$ cat src/rtl/cdb_arbiter_pkg.sv
// Shared types and defaults for the completion stage / CDB arbiter.
//   CDB_PACKET    : broadcast record (valid, done, dest, branch info, data)
//   XLEN          : datapath width
//   ZERO_REG      : architectural zero register (never written back)
//   CDB_NUM_CH    : default producer channel count
//   CDB_NUM_LANES : default broadcast lanes per cycle
//   CDB_QDEPTH    : default entries per channel queue
package cdb_arbiter_pkg;

  localparam int unsigned XLEN          = 32;
  localparam logic [4:0]  ZERO_REG      = 5'd0;
  localparam int unsigned CDB_NUM_CH    = 4;
  localparam int unsigned CDB_NUM_LANES = 2;
  localparam int unsigned CDB_QDEPTH    = 2;

  typedef struct packed {
    logic            valid;
    logic            done;
    logic [4:0]      dest_reg_idx;
    logic            take_branch;
    logic [XLEN-1:0] NPC;
    logic [XLEN-1:0] alu_result;
    logic [XLEN-1:0] Value;
  } CDB_PACKET;

  // Link-register writes for taken branches carry NPC instead of the ALU result.
  function automatic logic [XLEN-1:0] lane_value(input CDB_PACKET p);
    return p.take_branch ? p.NPC : p.alu_result;
  endfunction

endpackage

$ cat src/rtl/cdb_chan_fifo.sv
// One producer channel's completion queue.
//   clock, reset(async, active-low), squash : clocking / flush
//   in_valid, in_packet : producer offer
//   pop                 : head granted by the arbiter this cycle
//   head, head_valid    : current head presented for arbitration
//   ready               : queue can accept this cycle (low during reset)
// Build option: CDB_BYPASS_EN lets an empty queue present the incoming
// accepted packet as its head in the same cycle.
module cdb_chan_fifo
  import cdb_arbiter_pkg::*;
#(
  parameter int unsigned QDEPTH = CDB_QDEPTH
) (
  input  logic      clock,
  input  logic      reset,
  input  logic      squash,
  input  logic      in_valid,
  input  CDB_PACKET in_packet,
  input  logic      pop,
  output CDB_PACKET head,
  output logic      head_valid,
  output logic      ready
);

  localparam int unsigned PW = (QDEPTH > 1) ? $clog2(QDEPTH) : 1;
  localparam int unsigned CW = $clog2(QDEPTH + 1);
  localparam logic [CW-1:0] DEPTH_C = CW'(QDEPTH);
  localparam logic [PW-1:0] LAST_C  = PW'(QDEPTH - 1);

  CDB_PACKET     mem [QDEPTH];
  logic [PW-1:0] rd_ptr, wr_ptr;
  logic [CW-1:0] count;
  logic          empty, accept, bypass, do_enq, do_deq;

  function automatic logic [PW-1:0] ptr_inc(input logic [PW-1:0] p);
    return (p == LAST_C) ? '0 : p + 1'b1;
  endfunction

  assign empty  = (count == '0);
  assign ready  = reset && (count < DEPTH_C);
  assign accept = in_valid && ready && !squash;

`ifdef CDB_BYPASS_EN
  assign bypass     = empty && accept;
  assign head       = empty ? in_packet : mem[rd_ptr];
  assign head_valid = !empty || accept;
`else
  assign bypass     = 1'b0;
  assign head       = mem[rd_ptr];
  assign head_valid = !empty;
`endif

  // A bypassed packet that is granted leaves directly and never occupies a slot.
  assign do_deq = pop && !empty;
  assign do_enq = accept && !(bypass && pop);

  always_ff @(posedge clock) begin
    if (do_enq) mem[wr_ptr] <= in_packet;
  end

  always_ff @(posedge clock or negedge reset) begin
    if (!reset) begin
      rd_ptr <= '0;
      wr_ptr <= '0;
      count  <= '0;
    end else if (squash) begin
      rd_ptr <= '0;
      wr_ptr <= '0;
      count  <= '0;
    end else begin
      if (do_enq) wr_ptr <= ptr_inc(wr_ptr);
      if (do_deq) rd_ptr <= ptr_inc(rd_ptr);
      unique case ({do_enq, do_deq})
        2'b10:   count <= count + 1'b1;
        2'b01:   count <= count - 1'b1;
        default: count <= count;
      endcase
    end
  end

endmodule

$ cat src/rtl/cdb_arbiter.sv
// Multi-channel completion stage and common data bus arbiter.
//   clock, reset(async, active-low), squash(sync flush)
//   ch_valid/ch_packet/ch_ready : per-channel producer handshake
//   cdb_packet                  : registered broadcast lanes (.valid = live)
//   wb_regfile_en/idx/data      : register-file write port per lane
// Up to NUM_CDB non-empty channel heads are granted per cycle, scanning
// round-robin from rr_ptr. Build option: CDB_BYPASS_EN (see cdb_chan_fifo).
module cdb_arbiter
  import cdb_arbiter_pkg::*;
#(
  parameter int unsigned NUM_CH  = CDB_NUM_CH,
  parameter int unsigned NUM_CDB = CDB_NUM_LANES,
  parameter int unsigned QDEPTH  = CDB_QDEPTH
) (
  input  logic                           clock,
  input  logic                           reset,
  input  logic                           squash,
  input  logic      [NUM_CH-1:0]         ch_valid,
  input  CDB_PACKET [NUM_CH-1:0]         ch_packet,
  output logic      [NUM_CH-1:0]         ch_ready,
  output CDB_PACKET [NUM_CDB-1:0]        cdb_packet,
  output logic      [NUM_CDB-1:0]        wb_regfile_en,
  output logic      [NUM_CDB-1:0][4:0]   wb_regfile_idx,
  output logic      [NUM_CDB-1:0][XLEN-1:0] wb_regfile_data
);

  localparam int unsigned RW = $clog2(NUM_CH);

  CDB_PACKET [NUM_CH-1:0]  head;
  logic      [NUM_CH-1:0]  head_valid;
  logic      [NUM_CH-1:0]  pop;
  CDB_PACKET [NUM_CDB-1:0] lane_next;
  logic      [RW-1:0]      rr_ptr, rr_next, ch_sel;
  int unsigned             n_grant;

  for (genvar g = 0; g < NUM_CH; g++) begin : g_chan
    cdb_chan_fifo #(.QDEPTH(QDEPTH)) u_fifo (
      .clock      (clock),
      .reset      (reset),
      .squash     (squash),
      .in_valid   (ch_valid[g]),
      .in_packet  (ch_packet[g]),
      .pop        (pop[g]),
      .head       (head[g]),
      .head_valid (head_valid[g]),
      .ready      (ch_ready[g])
    );
  end

  // Scan order is rr_ptr, rr_ptr+1, ... (mod NUM_CH); the n-th eligible head
  // fills lane n. rr_ptr moves past the last granted channel.
  always_comb begin
    pop       = '0;
    lane_next = '0;
    rr_next   = rr_ptr;
    n_grant   = 0;
    ch_sel    = '0;
    if (!squash) begin
      for (int unsigned k = 0; k < NUM_CH; k++) begin
        ch_sel = RW'((32'(rr_ptr) + k) % NUM_CH);
        if (head_valid[ch_sel] && (n_grant < NUM_CDB)) begin
          pop[ch_sel] = 1'b1;
          for (int unsigned l = 0; l < NUM_CDB; l++) begin
            if (l == n_grant) begin
              lane_next[l]       = head[ch_sel];
              lane_next[l].valid = 1'b1;
              lane_next[l].done  = 1'b1;
              lane_next[l].Value = lane_value(head[ch_sel]);
            end
          end
          rr_next = RW'((32'(ch_sel) + 32'd1) % NUM_CH);
          n_grant = n_grant + 1;
        end
      end
    end
  end

  always_ff @(posedge clock or negedge reset) begin
    if (!reset) begin
      rr_ptr     <= '0;
      cdb_packet <= '0;
    end else begin
      rr_ptr     <= rr_next;
      cdb_packet <= lane_next;
    end
  end

  always_comb begin
    for (int unsigned l = 0; l < NUM_CDB; l++) begin
      wb_regfile_en[l]   = cdb_packet[l].valid && (cdb_packet[l].dest_reg_idx != ZERO_REG);
      wb_regfile_idx[l]  = cdb_packet[l].dest_reg_idx;
      wb_regfile_data[l] = cdb_packet[l].Value;
    end
  end

endmodule

$ cat config.mk
export PLATFORM = ihp-sg13g2
export DESIGN_NAME = cdb_arbiter
export DESIGN_NICKNAME = d
export VERILOG_FILES = /design/src/rtl/cdb_arbiter_pkg.sv /design/src/rtl/cdb_chan_fifo.sv /design/src/rtl/cdb_arbiter.sv
export SDC_FILE = /design/constraint.sdc
export NUM_CORES = 1
export LEC_CHECK = 0
export ABC_AREA = 1
export BUFFER_PORTS_ARGS = -buffer_cell sg13g2_buf_2
export CAP_MARGIN = 20
export CORE_MARGIN = 25
export CORE_UTILIZATION = 50
export CTS_CLUSTER_DIAMETER = 150
export DETAILED_ROUTE_END_ITERATION = 10
export GPL_TIMING_DRIVEN = 0
export MAX_ROUTING_LAYER = Metal4
export PLACE_DENSITY = 0.72
export SETUP_SLACK_MARGIN = 0.05
export SLEW_MARGIN = 5
export SYNTH_ARGS = -nofsm -noshare
export SYNTH_HDL_FRONTEND = slang
export SYNTH_SLANG_ARGS = --single-unit
export TNS_END_PERCENT = 100
$ cat constraint.sdc
create_clock -name clock -period 2.3 [get_ports clock]
set_input_delay 0.575 -clock clock [delete_from_list [all_inputs] [get_ports clock]]
set_output_delay 0.575 -clock clock [all_outputs]
set_load 0.02 [all_outputs]
**Yosys cells after proc, flatten, opt, wreduce, memory -nomap -nowiden**

Memory sizes are Yosys's and may differ from the RTL's.
Index checks and enable logic that the tools add are counted.

- Add/subtract/negate cells: 24
- $lt $le $gt $ge: 15
- Eq/ne operators: 11
- Mux-type cells: 97
- Bitwise logic cells: 4
- Reduce and logical (&&, ||, !) cells: 53

Operators with widths:

| operator | count |
|---|---|
| 104-bit binary-select mux with 2-bit select | 4 |
| 208-bit two-way mux | 4 |
| 104-bit two-way mux | 7 |
| 102-bit two-way mux | 4 |
| 32-bit two-way mux | 9 |
| 1-bit by 32-bit equality test with 1-bit output (first input constant) | 3 |
| 32-bit logical NOT | 3 |
| 32-bit by 2-bit < comparator with 1-bit output (second input constant) | 3 |
| 32-bit by 1-bit adder with 32-bit output (second input constant) | 2 |
| 1-bit two-way mux | 41 |
| 4-bit two-way mux | 8 |
| 1-bit logical AND | 25 |
| 2-bit by 1-bit adder with 2-bit output (second input constant) | 8 |
| 2-bit two-way mux | 8 |
| 2-bit one-hot mux with 2 select lines | 4 |
| 2-bit nonzero test | 8 |
| 2-bit by 3-bit < comparator with 1-bit output (second input constant) | 4 |
| 4-bit bitwise OR | 3 |
| 3-bit nonzero test | 4 |
| 5-bit nonzero test | 2 |
| 1-bit adder (second input constant) | 8 |
| 1-bit binary-select mux with 2-bit select | 4 |
| 1-bit demux with 2-bit select | 4 |
| 2-bit by 1-bit equality test with 1-bit output (second input constant) | 4 |
| 10 further kinds | 30 |

- Register bits after elaboration: 226
- Memory bits (writable): 832
- Memories kept: 4

Memory list:

| name | words | bits a word | rd ports | clocked after Yosys merged registers in | write ports | RTL line | text |
|---|---|---|---|---|---|---|---|
| g_chan[0].u_fifo.mem | 2 | 104 | 1 | 0 | 1 | cdb_chan_fifo.sv:30 | `CDB_PACKET mem [QDEPTH];` |
| g_chan[1].u_fifo.mem | 2 | 104 | 1 | 0 | 1 | cdb_chan_fifo.sv:30 |  |
| g_chan[2].u_fifo.mem | 2 | 104 | 1 | 0 | 1 | cdb_chan_fifo.sv:30 |  |
| g_chan[3].u_fifo.mem | 2 | 104 | 1 | 0 | 1 | cdb_chan_fifo.sv:30 |  |

**Depth between registers and ports, before layout**

Gate-level depths: netlist of the first run.

- Word-level depth: 22
- Depth in mapped cells: 20

**Cells and area by module**

Synthesis of the first run repeated with hierarchy kept, for this count alone.

- Cells, all modules: 6,927
- Area, all modules: 105,147.3 µm²

Modules (own cells, without submodules):

| module | instances | cells each | area an instance (µm²) | sequential area each (µm²) |
|---|---|---|---|---|
| cdb_chan_fifo (g_chan[1].u_fifo ...) | 3 | 927 | 17,251.3 | 10,385.6 |
| cdb_arbiter | 1 | 3,218 | 36,105.8 | 10,189.7 |
| cdb_chan_fifo (g_chan[0].u_fifo) | 1 | 928 | 17,287.6 | 10,385.6 |

**Least setup slack after synthesis of the first run**

OpenSTA, ideal clock, no wires.

- Path type: reg2reg
- Start: register rr_ptr[1]
- End: register cdb_packet[110] in the netlist's numbering
- Setup time: 0.126 ns
- Arrival time: 1.483 ns
- Data required time: 2.174 ns
- Slack: 0.691 ns
- Cell stages (with the launch flop): 21
- Buffers on the path: 8
- Path through: dfrbpq_1 > buf_8 > buf_16 > xnor2_1 > buf_8 > nand3_1 > nand2_2 > nand2_2 > buf_8 > nand2_2 > nand2_2 > nand2_2 > buf_8 > inv_4 > buf_8 > nand2_2 > buf_8 > buf_16 > nand2_2 > nand3_1 > a21oi_1

RTL lines:

| item | RTL line | text |
|---|---|---|
| from (decl) | cdb_arbiter.sv:33 | `logic [RW-1:0] rr_ptr, rr_next, ch_sel;` |
| from (signal assigned) | cdb_arbiter.sv:83 | `rr_ptr <= rr_next;` |
| to (signal assigned) | cdb_arbiter.sv:84 | `cdb_packet <= lane_next;` |
| to (decl) | cdb_arbiter.sv:21 | `output CDB_PACKET [NUM_CDB-1:0] cdb_packet,` |

==> impl_results.md, run 1 <==
- Layout cell share with drive strength beyond 1: 18.63%
- Port Buf Inserts: 573
- Failing checks: DRC, fanout limit, setup timing
- WL final: 318900 µm
- Vias in the first global route: 48830
- GRT overflow: 0
- Max-fanout violation count: 1
- Tapcell count: 0
- Mapped Cells: 6142
- Post-synth cell types: 29
- Worst r2r dst: cdb_packet[8]
- Worst Tran Pin Value: 801.5 ps
- R2R setup slack: -50 ps
- Die height: 456.6 µm
- Clk slew on worst S/H paths: 30 ps
- Worst-Skew Late Latency: 480 ps
- Remaining routing DRC violations: 18
- DRT antenna net count: 0
- Bufs on Longest Clock Path: 3
- Top_reg_cell synth: dfrbpq_1
- Syn_area_per_cell: 13.46 µm²
- Highest net fanout along the worst path: 8
- Core Region: 164200 µm²
- Global-route wire length before repair: 428400 µm
- Outcome: complete, but fails checks
- Setup slack after layout: -53.75 ps
- Post-route Metal2 wirelength: 119100 µm
- Post-route clock skew: 103.1 ps
- Hold Violations, Final: 0
- HP Class: register to register
- Final GP Congestion: 0.9219
- Iter 0 DRT Violations: 7556
- Fill cell count: 8662
- Metal3 wire length: 149200 µm
- Drt first pass iters: 11
- Reg2Reg Depth: 18
- Slew HR: 68.04%
- CTS Hold Buffers Added: 0
- Final Net Count: 8502
- # rows: 107
- Final hold slack: 284.8 ps
- Setup_tns: -285.0 ps
- Total CTS buffers: 116
- Most frequent cells in the layout: nand2_1, o21ai_1, buf_2
- Pin count of the biggest net entering global routing: 17
- CP dominant cell by count: buf_2
- IO Count: 711
- Yosys reg bits: 784
- Die width: 456.6 µm
- Starting Density: 50.33%
- TritonCTS clock tree: built
- Vias: 52904
- Highest clock rate: 0.4249 GHz
- Tot GR Track Use: 26.09%
- Slew Viols, Final: 0
- Setup crit start: rr_ptr[0]
- Drt wl/cell: 39.41 µm
- Synthesis-to-finish area growth: 27.77%
- Metal4 wire length: 50660 µm
- Most common cell after layout, fill and taps aside: nand2_1
- Seq/Total Area, Yosys: 46.46%
- Unrepaired setup endpoints after global routing: true
- Post-DP HPWL: 265200 µm
- Final setup viols: 15
- Root buf cell: buf_16
- RR Startpoint: rr_ptr[0]
- Critical path arrival: 2670 ps
- Die ar.: 208500 µm²
- Minimum clock period: 2354 ps
- CP max stage delay: 270 ps
- Max Cap Viol: 0
- Initial antenna violation count: 0
- Final Cycle Share: 102.3%
- Slowest stage cell, crit path: o21ai_1
- Inserted Diodes: 0
- Crit Path Class: register to register
- CP Capture Point: cdb_packet[8]
- Critical path required time: 2620 ps
- Crit-path cells: buf_8 > buf_8 > buf_4 > buf_2 > buf_4 > buf_2 > buf_4 > buf_2 > buf_8 > o21ai_1 > nand2_1 > o21ai_1 > buf_2 > nand2_1 > o21ai_1 > nor2_1 > nor2_1 > a21oi_1
- Crit path capture type: register
- YS warnings: 1
- Total clock sinks: 784
- Vias per cell: 6.537
- H-tree Lvls: 4
- Synthesized cell area: 82660 µm²
- Setup crit start kind: register
layer usage:
metal / GRT usage [%] / part of all wire [%]
Metal5: - / 0
Metal3: 32.41 / 47
Metal4: 4.257 / 16
Metal2: 40.06 / 37
synth_stat cells (all sizes together) (37+ instances only):
master  number  area, µm²
buf        549       5102
o21ai     1130      10250
nand2     1677      12350
a21oi      452       4101
nor2b       37      335.7
inv        561       3079
nand2b     283       2573
nor2       347       2547
mux2        76       1379
dfrbpq     784      38410
nand3      120       1089
a22oi       64      694.3
per-stage QoR:
stage | instances | worst slack [ps] | cell area [µm²] | util (%)
floorplan | 6701 | 690.9 | 86720 | -
global placement | 7274 | -2977 | 91920 | 55.96
detailed placement | 7728 | -951.0 | 95210 | 57.97
CTS | 8013 | 46.10 | 103800 | 63.23
global route | 8093 | -15.91 | 105600 | 64.30
finish | 8093 | -53.75 | 105600 | 64.30
critical path, delay by kind of cell, from the launching register on:
kind,cells,cell delay (ps)
flip-flops,1,190
AND/OR/NAND/NOR,4,350
buffers and inverters,10,1150
AO/OA/AOI/OAI,4,490
area by class of cell:
class | count | area [µm²] | share of cell area, %
buffer | 549 | 5225 | 4.948
timing repair buffer | 1260 | 12190 | 11.55
multi-input combinational | 4247 | 36720 | 34.77
sequential | 784 | 38410 | 36.36
clock inverter | 2 | 10.89 | 0.01031
inverter | 561 | 3099 | 2.934
tie | 560 | 4064 | 3.848
clock buffer | 130 | 5897 | 5.583
cells by family (layout without fill, tap and decap cells):
logic type / count (synthesis) / in the layout / share of synthesized area, %
multiplexers: 76 / 76 / 1.668
AO/OA/AOI/OAI: 1673 / 1673 / 18.67
buffers and inverters: 1110 / 2502 / 9.897
other: 1 / 560 / 0.008780
AND/OR/NAND/NOR: 2490 / 2490 / 23.15
flip-flops: 784 / 784 / 46.46
XOR/XNOR: 8 / 8 / 0.1405
worst min-delay path by stage:
stage	from	slack [ps]	to	depth (start not counted)
final	g_chan[3].u_fifo.mem[0][54]	280	g_chan[3].u_fifo.mem[0][54]	2
after global routing	ch_packet[45]	200	g_chan[0].u_fifo.mem[1][45]	3
after CTS	g_chan[0].u_fifo.mem[0][32]	290	g_chan[0].u_fifo.mem[0][32]	2
after detailed placement	g_chan[0].u_fifo.mem[0][32]	280	g_chan[0].u_fifo.mem[0][32]	2
after global placement	g_chan[0].u_fifo.mem[0][90]	270	g_chan[0].u_fifo.mem[0][90]	2
after floorplan	g_chan[2].u_fifo.rd_ptr	260	g_chan[2].u_fifo.rd_ptr	1
timing repair:
item,in CTS,in global routing
endpoints found under the setup margin,734,227
setup buffers,154,80
pin swaps,144,88
resized for setup,223,223
registers in the layout, summed over array words and instances, names as in the netlist:
name                  cells
rr_ptr                    2
g_chan.u_fifo.count       8
g_chan.u_fifo.wr_ptr      4
g_chan.u_fifo.rd_ptr      4
g_chan.u_fifo.mem       560
cdb_packet              206
Power of run 1 is not shown: default switching activity piles up to over one toggle a cycle in this logic, so the estimate is an artifact.
==> run 2: changes to the inputs <==
- GPL_TIMING_DRIVEN: 0 -> unset
==> impl_results.md, run 2 (same netlist as run 1, synthesis figures left out) <==
- Outcome: complete, but fails checks (unchanged)
- Failing checks: fanout limit (was DRC, fanout limit, setup timing)
- FF/Latch Area: 38410 µm² (about the same)
- Max-fanout violation count: 1 (unchanged)
- Final GP Congestion: 0.7870 (was 0.9219)
- Worst-Skew Late Latency: 380 ps (was 480 ps)
- Starting Density: 50.33% (unchanged)
- Highest net fanout along the worst path: 8 (unchanged)
- Global-route wire length before repair: 345100 µm (was 428400 µm)
- Drt wl/cell: 31.88 µm (was 39.41 µm)
- Pin count of the biggest net entering global routing: 17 (unchanged)
- Clk slew on worst S/H paths: 30 ps (about the same)
- Largest reg by FF count: g_chan.u_fifo.mem (unchanged)
- Max FFs per register: 560 (unchanged)
- Crit-path cells: buf_2 > buf_1 > buf_1 > buf_1 > buf_1 > nor2_1 > a21oi_1 > nand2_1 > nand2_1 > inv_1 > nand2_1 > nand2_1 > nand2_1 > nand2_1 > nor2_1 > a21oi_1 (was buf_8 > buf_8 > buf_4 > buf_2 > buf_4 > buf_2 > buf_4 > buf_2 > buf_8 > o21ai_1 > nand2_1 > o21ai_1 > buf_2 > nand2_1 > o21ai_1 > nor2_1 > nor2_1 > a21oi_1)
- # rows: 107 (unchanged)
- Setup crit start kind: register (unchanged)
- Setup slack after layout: 140.4 ps (was -53.75 ps)
- Crit Path Class: register to register (unchanged)
- Metal4 usage: 0.2607% (was 4.257%)
- Final Cycle Share: 93.89% (was 102.3%)
- H-tree Lvls: 4 (unchanged)
- Slew Viols, Final: 0 (unchanged)
- WL final: 245900 µm (was 318900 µm)
- Vias: 46075 (was 52904)
- Remaining routing DRC violations: 0 (was 18)
- Port Buf Inserts: 574 (was 573)
- Bufs on Longest Clock Path: 3 (unchanged)
- IO Count: 711 (unchanged)
- Total clock sinks: 784 (unchanged)
- Die height: 456.6 µm (unchanged)
- TritonCTS clock tree: built (unchanged)
- Area of the multi-input gates: 36090 µm² (was 36720 µm²)
- Unrepaired setup endpoints after global routing: false (was true)
- Iter 0 DRT Violations: 4082 (was 7556)
- Inserted Diodes: 0 (unchanged)
- Worst Tran Pin Value: 529.4 ps (was 801.5 ps)
- Final Net Count: 8122 (was 8502)
- Crit path capture type: register (unchanged)
- CP max stage delay: 250 ps (was 270 ps)
- Metal2 Resource Use GR: 31.90% (was 40.06%)
- Biggest registers after layout: g_chan.u_fifo.mem (560), cdb_packet (206), g_chan.u_fifo.count (8) (unchanged)
- Post-route clock skew: 33.73 ps (was 103.1 ps)
- Hold Violations, Final: 0 (unchanged)
- Vias per cell: 5.974 (was 6.537)
- Synthesis-to-finish area growth: 20.63% (was 27.77%)
- Root buf cell: buf_16 (unchanged)
- Post-DP HPWL: 210400 µm (was 265200 µm)
- Place WS: 104.7 ps (was -951.0 ps)
- Fill cell count: 8868 (was 8662)
- Critical path required time: 2540 ps (was 2620 ps)
- Highest clock rate: 0.4631 GHz (was 0.4249 GHz)
- Most common cell after layout, fill and taps aside: nand2_1 (unchanged)
- Global route hottest layer: Metal2 (unchanged)
- Die width: 456.6 µm (unchanged)
- Critical path arrival: 2400 ps (was 2670 ps)
- Slowest stage cell, crit path: dfrbpq_2 (was o21ai_1)
- Metal3 Track Usage GR: 27.03% (was 32.41%)
- GRT overflow: 0 (unchanged)
- Final setup viols: 0 (was 15)
- Tot GR Track Use: 20.28% (was 26.09%)
- Vias in the first global route: 44365 (was 48830)
- Initial antenna violation count: 0 (unchanged)
- Tapcell count: 0 (unchanged)
- Drt first pass iters: 5 (was 11)
- Setup_tns: 0 ps (was -285.0 ps)
- Layout cell share with drive strength beyond 1: 11.90% (was 18.63%)
- Total CTS buffers: 118 (was 116)
- CP dominant cell by count: nand2_1 (was buf_2)
- DRT antenna net count: 0 (unchanged)
- Slew HR: 78.89% (was 68.04%)
- Most frequent cells in the layout: nand2_1, o21ai_1, dfrbpq_1 (was nand2_1, o21ai_1, buf_2)
- Core Region: 164200 µm² (unchanged)
- Minimum clock period: 2160 ps (was 2354 ps)
- Max Cap Viol: 0 (unchanged)
- HP Class: register to register (unchanged)
- CTS Hold Buffers Added: 0 (unchanged)
- Die ar.: 208500 µm² (unchanged)
[run 2: layer usage]
metal	wire, µm	part of all wire, %
Metal5	0	0
Metal4	16320	6.6
Metal3	124500	51
Metal2	105100	43
[run 2: final cells by class]
type | instances | area share (%)
clock buffer | 133 | 6.050
clock inverter | 1 | 0.005459
inverter | 561 | 3.090
multi-input combinational | 4247 | 36.19
sequential | 784 | 38.52
tie | 560 | 4.076
timing repair buffer | 1427 | 12.07
[run 2: path summary, 6_finish.rpt]
| kind | start | to | slack (ps) | cells after the start |
|---|---|---|---|---|
| worst max-delay path | rr_ptr[0] | cdb_packet[22] | 140 | 16 |
| worst min-delay path | g_chan[2].u_fifo.mem[0][48] | g_chan[2].u_fifo.mem[0][48] | 290 | 2 |
| worst max register to register | rr_ptr[0] | cdb_packet[22] | 140 | 16 |
| worst min register to register | g_chan[2].u_fifo.mem[0][48] | g_chan[2].u_fifo.mem[0][48] | 290 | 2 |
| max in group asynchronous | reset | cdb_packet[100] | 510 | 7 |
| min in group asynchronous | reset | cdb_packet[176] | 610 | 2 |
[run 2: metrics by stage]
stage          area [µm²]  cells  utilization, %  hold WS (ps)
2_1_floorplan       86720   6701               -         262.0
3_3_place_gp        93610   7576           56.99         275.1
3_5_place_dp        93610   7576           56.99         278.6
4_1_cts             99650   7710           60.67         278.2
5_1_grt             99720   7713           60.71         222.4
6_report            99720   7713           60.71         285.1
[run 2: critical path: cells and delay by family (launching register included)]
kind,cells,cell delay (ps)
DFF,1,250
AOI/OAI and AO/OA,2,280
buffers and inverters,6,950
and+or+nand+nor,8,560
[run 2: repair_timing]
action	CTS	global route
setup buffers	0	3
endpoints found under the setup margin	0	70
resized for setup	0	20
Power of run 2 is left out for the same reason.
==> run 3: changes to the inputs <==
- CORE_MARGIN: 25 -> 22
==> impl_results.md, run 3 (same netlist as run 1, synthesis figures left out) <==
- Setup_tns: 0 ps (unchanged)
- Tot GR Track Use: 20.76% (was 20.28%)
- Core Region: 164200 µm² (unchanged)
- Starting Density: 50.33% (unchanged)
- Minimum clock period: 2164 ps (was 2160 ps)
- Drt wl/cell: 31.65 µm (was 31.88 µm)
- Most frequent cells in the layout: nand2_1, o21ai_1, dfrbpq_1 (unchanged)
- Final Non-Filler Cells: 7717 (was 7713)
- Hold Violations, Final: 0 (unchanged)
- Inst Count DP: 7577 (was 7576)
- WL final: 244300 µm (was 245900 µm)
- Post-DP HPWL: 208500 µm (was 210400 µm)
- Largest reg by FF count: g_chan.u_fifo.mem (unchanged)
- IO Count: 711 (unchanged)
- Crit Path Class: register to register (unchanged)
- H-tree Lvls: 4 (unchanged)
- Total CTS buffers: 116 (was 118)
- Die width: 450.6 µm (was 456.6 µm)
- Setup crit start kind: register (unchanged)
- Pin count of the biggest net entering global routing: 17 (unchanged)
- DRT antenna net count: 0 (unchanged)
- Crit path capture type: register (unchanged)
- Design area: 99790 µm² (was 99720 µm²)
- Iter 0 DRT Violations: 4097 (was 4082)
- Inserted Diodes: 0 (unchanged)
- Vias in the first global route: 44699 (was 44365)
- CP dominant cell by count: nand2_1 (unchanged)
- Remaining routing DRC violations: 0 (unchanged)
- Post-route clock skew: 40.38 ps (was 33.73 ps)
- CP max stage delay: 220 ps (was 250 ps)
- Clk slew on worst S/H paths: 30 ps (about the same)
- Critical path required time: 2510 ps (was 2540 ps)
- Failing checks: fanout limit (unchanged)
- Final setup viols: 0 (unchanged)
- FF/Latch Area: 38410 µm² (unchanged)
- Max-fanout violation count: 1 (unchanged)
- Global-route wire length before repair: 344300 µm (was 345100 µm)
- Root buf cell: buf_16 (unchanged)
- Final GP Congestion: 0.7896 (was 0.7870)
- Tapcell count: 0 (unchanged)
- Vias per cell: 5.979 (was 5.974)
- GRT overflow: 0 (unchanged)
- Outcome: complete, but fails checks (unchanged)
- Place WS: 76.98 ps (was 104.7 ps)
- Layout cell share with drive strength beyond 1: 12.22% (was 11.90%)
- Total clock sinks: 784 (unchanged)
- Fill cell count: 8932 (was 8868)
- TritonCTS clock tree: built (unchanged)
- Most common cell after layout, fill and taps aside: nand2_1 (unchanged)
- Highest net fanout along the worst path: 8 (unchanged)
- Highest clock rate: 0.4622 GHz (was 0.4631 GHz)
- CTS Hold Buffers Added: 0 (unchanged)
- # rows: 107 (unchanged)
- Initial antenna violation count: 1 (was 0)
- Critical path arrival: 2380 ps (was 2400 ps)
- Bufs on Longest Clock Path: 3 (unchanged)
- Worst-Skew Late Latency: 390 ps (was 380 ps)
- Drt first pass iters: 6 (was 5)
- Slew Viols, Final: 0 (unchanged)
- Die ar.: 203000 µm² (was 208500 µm²)
- Die height: 450.6 µm (was 456.6 µm)
- Biggest registers after layout: g_chan.u_fifo.mem (560), cdb_packet (206), g_chan.u_fifo.count (8) (unchanged)
- HP Class: register to register (unchanged)
- Unrepaired setup endpoints after global routing: false (unchanged)
- Slowest stage cell, crit path: dfrbpq_1 (was dfrbpq_2)
- Area of the multi-input gates: 36080 µm² (was 36090 µm²)
- Crit-path cells: inv_1 > buf_1 > buf_1 > nand2b_1 > o21ai_1 > inv_1 > a21oi_1 > nand2_1 > nand2_1 > inv_1 > nand2_1 > nand2_1 > nand2_1 > nand2_1 > nor2_1 > a21oi_1 (was buf_2 > buf_1 > buf_1 > buf_1 > buf_1 > nor2_1 > a21oi_1 > nand2_1 > nand2_1 > inv_1 > nand2_1 > nand2_1 > nand2_1 > nand2_1 > nor2_1 > a21oi_1)
- Post-DP Area: 93780 µm² (was 93610 µm²)
- Final Net Count: 8126 (was 8122)
- Vias: 46143 (was 46075)
- Max FFs per register: 560 (unchanged)
- Setup slack after layout: 136.5 ps (was 140.4 ps)
- Max Cap Viol: 0 (unchanged)
- Synthesis-to-finish area growth: 20.72% (was 20.63%)
- Worst Tran Pin Value: 532.6 ps (was 529.4 ps)
- Port Buf Inserts: 574 (unchanged)
- Final Cycle Share: 94.07% (was 93.89%)
- Slew HR: 78.76% (was 78.89%)
-- run 3: stage by stage --
| step | hold slack (ps) | utilization, % |
|---|---|---|
| 3_5_place_dp | 278.4 | 57.10 |
| 2_1_floorplan | 262.0 | - |
| 6_report | 285.2 | 60.76 |
| 4_1_cts | 286.3 | 60.70 |
| 3_3_place_gp | 275.2 | 57.09 |
| 5_1_grt | 267.5 | 60.76 |
-- run 3: cell type report --
class	instances	area share, %
clock buffers	130	5.909
repair buffers	1433	12.27
multi-input cells	4247	36.15
tie cells	560	4.073
inverters	561	3.089
clock inverters	2	0.01091
flip-flops and latches	784	38.49
-- run 3: what timing repair did --
item | CTS | global route
endpoints found under the setup margin | 0 | 32
setup buffers | 0 | 8
resized for setup | 0 | 9
-- run 3: path summary, 6_finish.rpt --
| path | startpoint | end | slack, ps | cells after the start |
|---|---|---|---|---|
| max in group asynchronous | reset | g_chan[2].u_fifo.rd_ptr | 630 | 6 |
| worst max register to register | g_chan[1].u_fifo.rd_ptr | cdb_packet[31] | 140 | 16 |
| worst max-delay path | g_chan[1].u_fifo.rd_ptr | cdb_packet[31] | 140 | 16 |
| worst min register to register | g_chan[0].u_fifo.mem[0][33] | g_chan[0].u_fifo.mem[0][33] | 290 | 2 |
| min in group asynchronous | reset | cdb_packet[5] | 600 | 2 |
| worst min-delay path | g_chan[0].u_fifo.mem[0][33] | g_chan[0].u_fifo.mem[0][33] | 290 | 2 |
-- run 3: metal layers --
metal   global-route usage, %  up-vias  routed length, µm
Metal4                 0.3517        0              17230
Metal5                      -        -                  0
Metal3                  27.33     2088             122900
Metal1                      -    22856                  -
Metal2                  32.95    21199             104200
-- run 3: critical path: cells and delay by family, from the launching register on --
family,cells,cell delay (ps)
AOI/OAI and AO/OA,3,390
buffers and inverters,5,750
and+or+nand+nor,8,640
DFF,1,220
Power of run 3 is left out for the same reason.
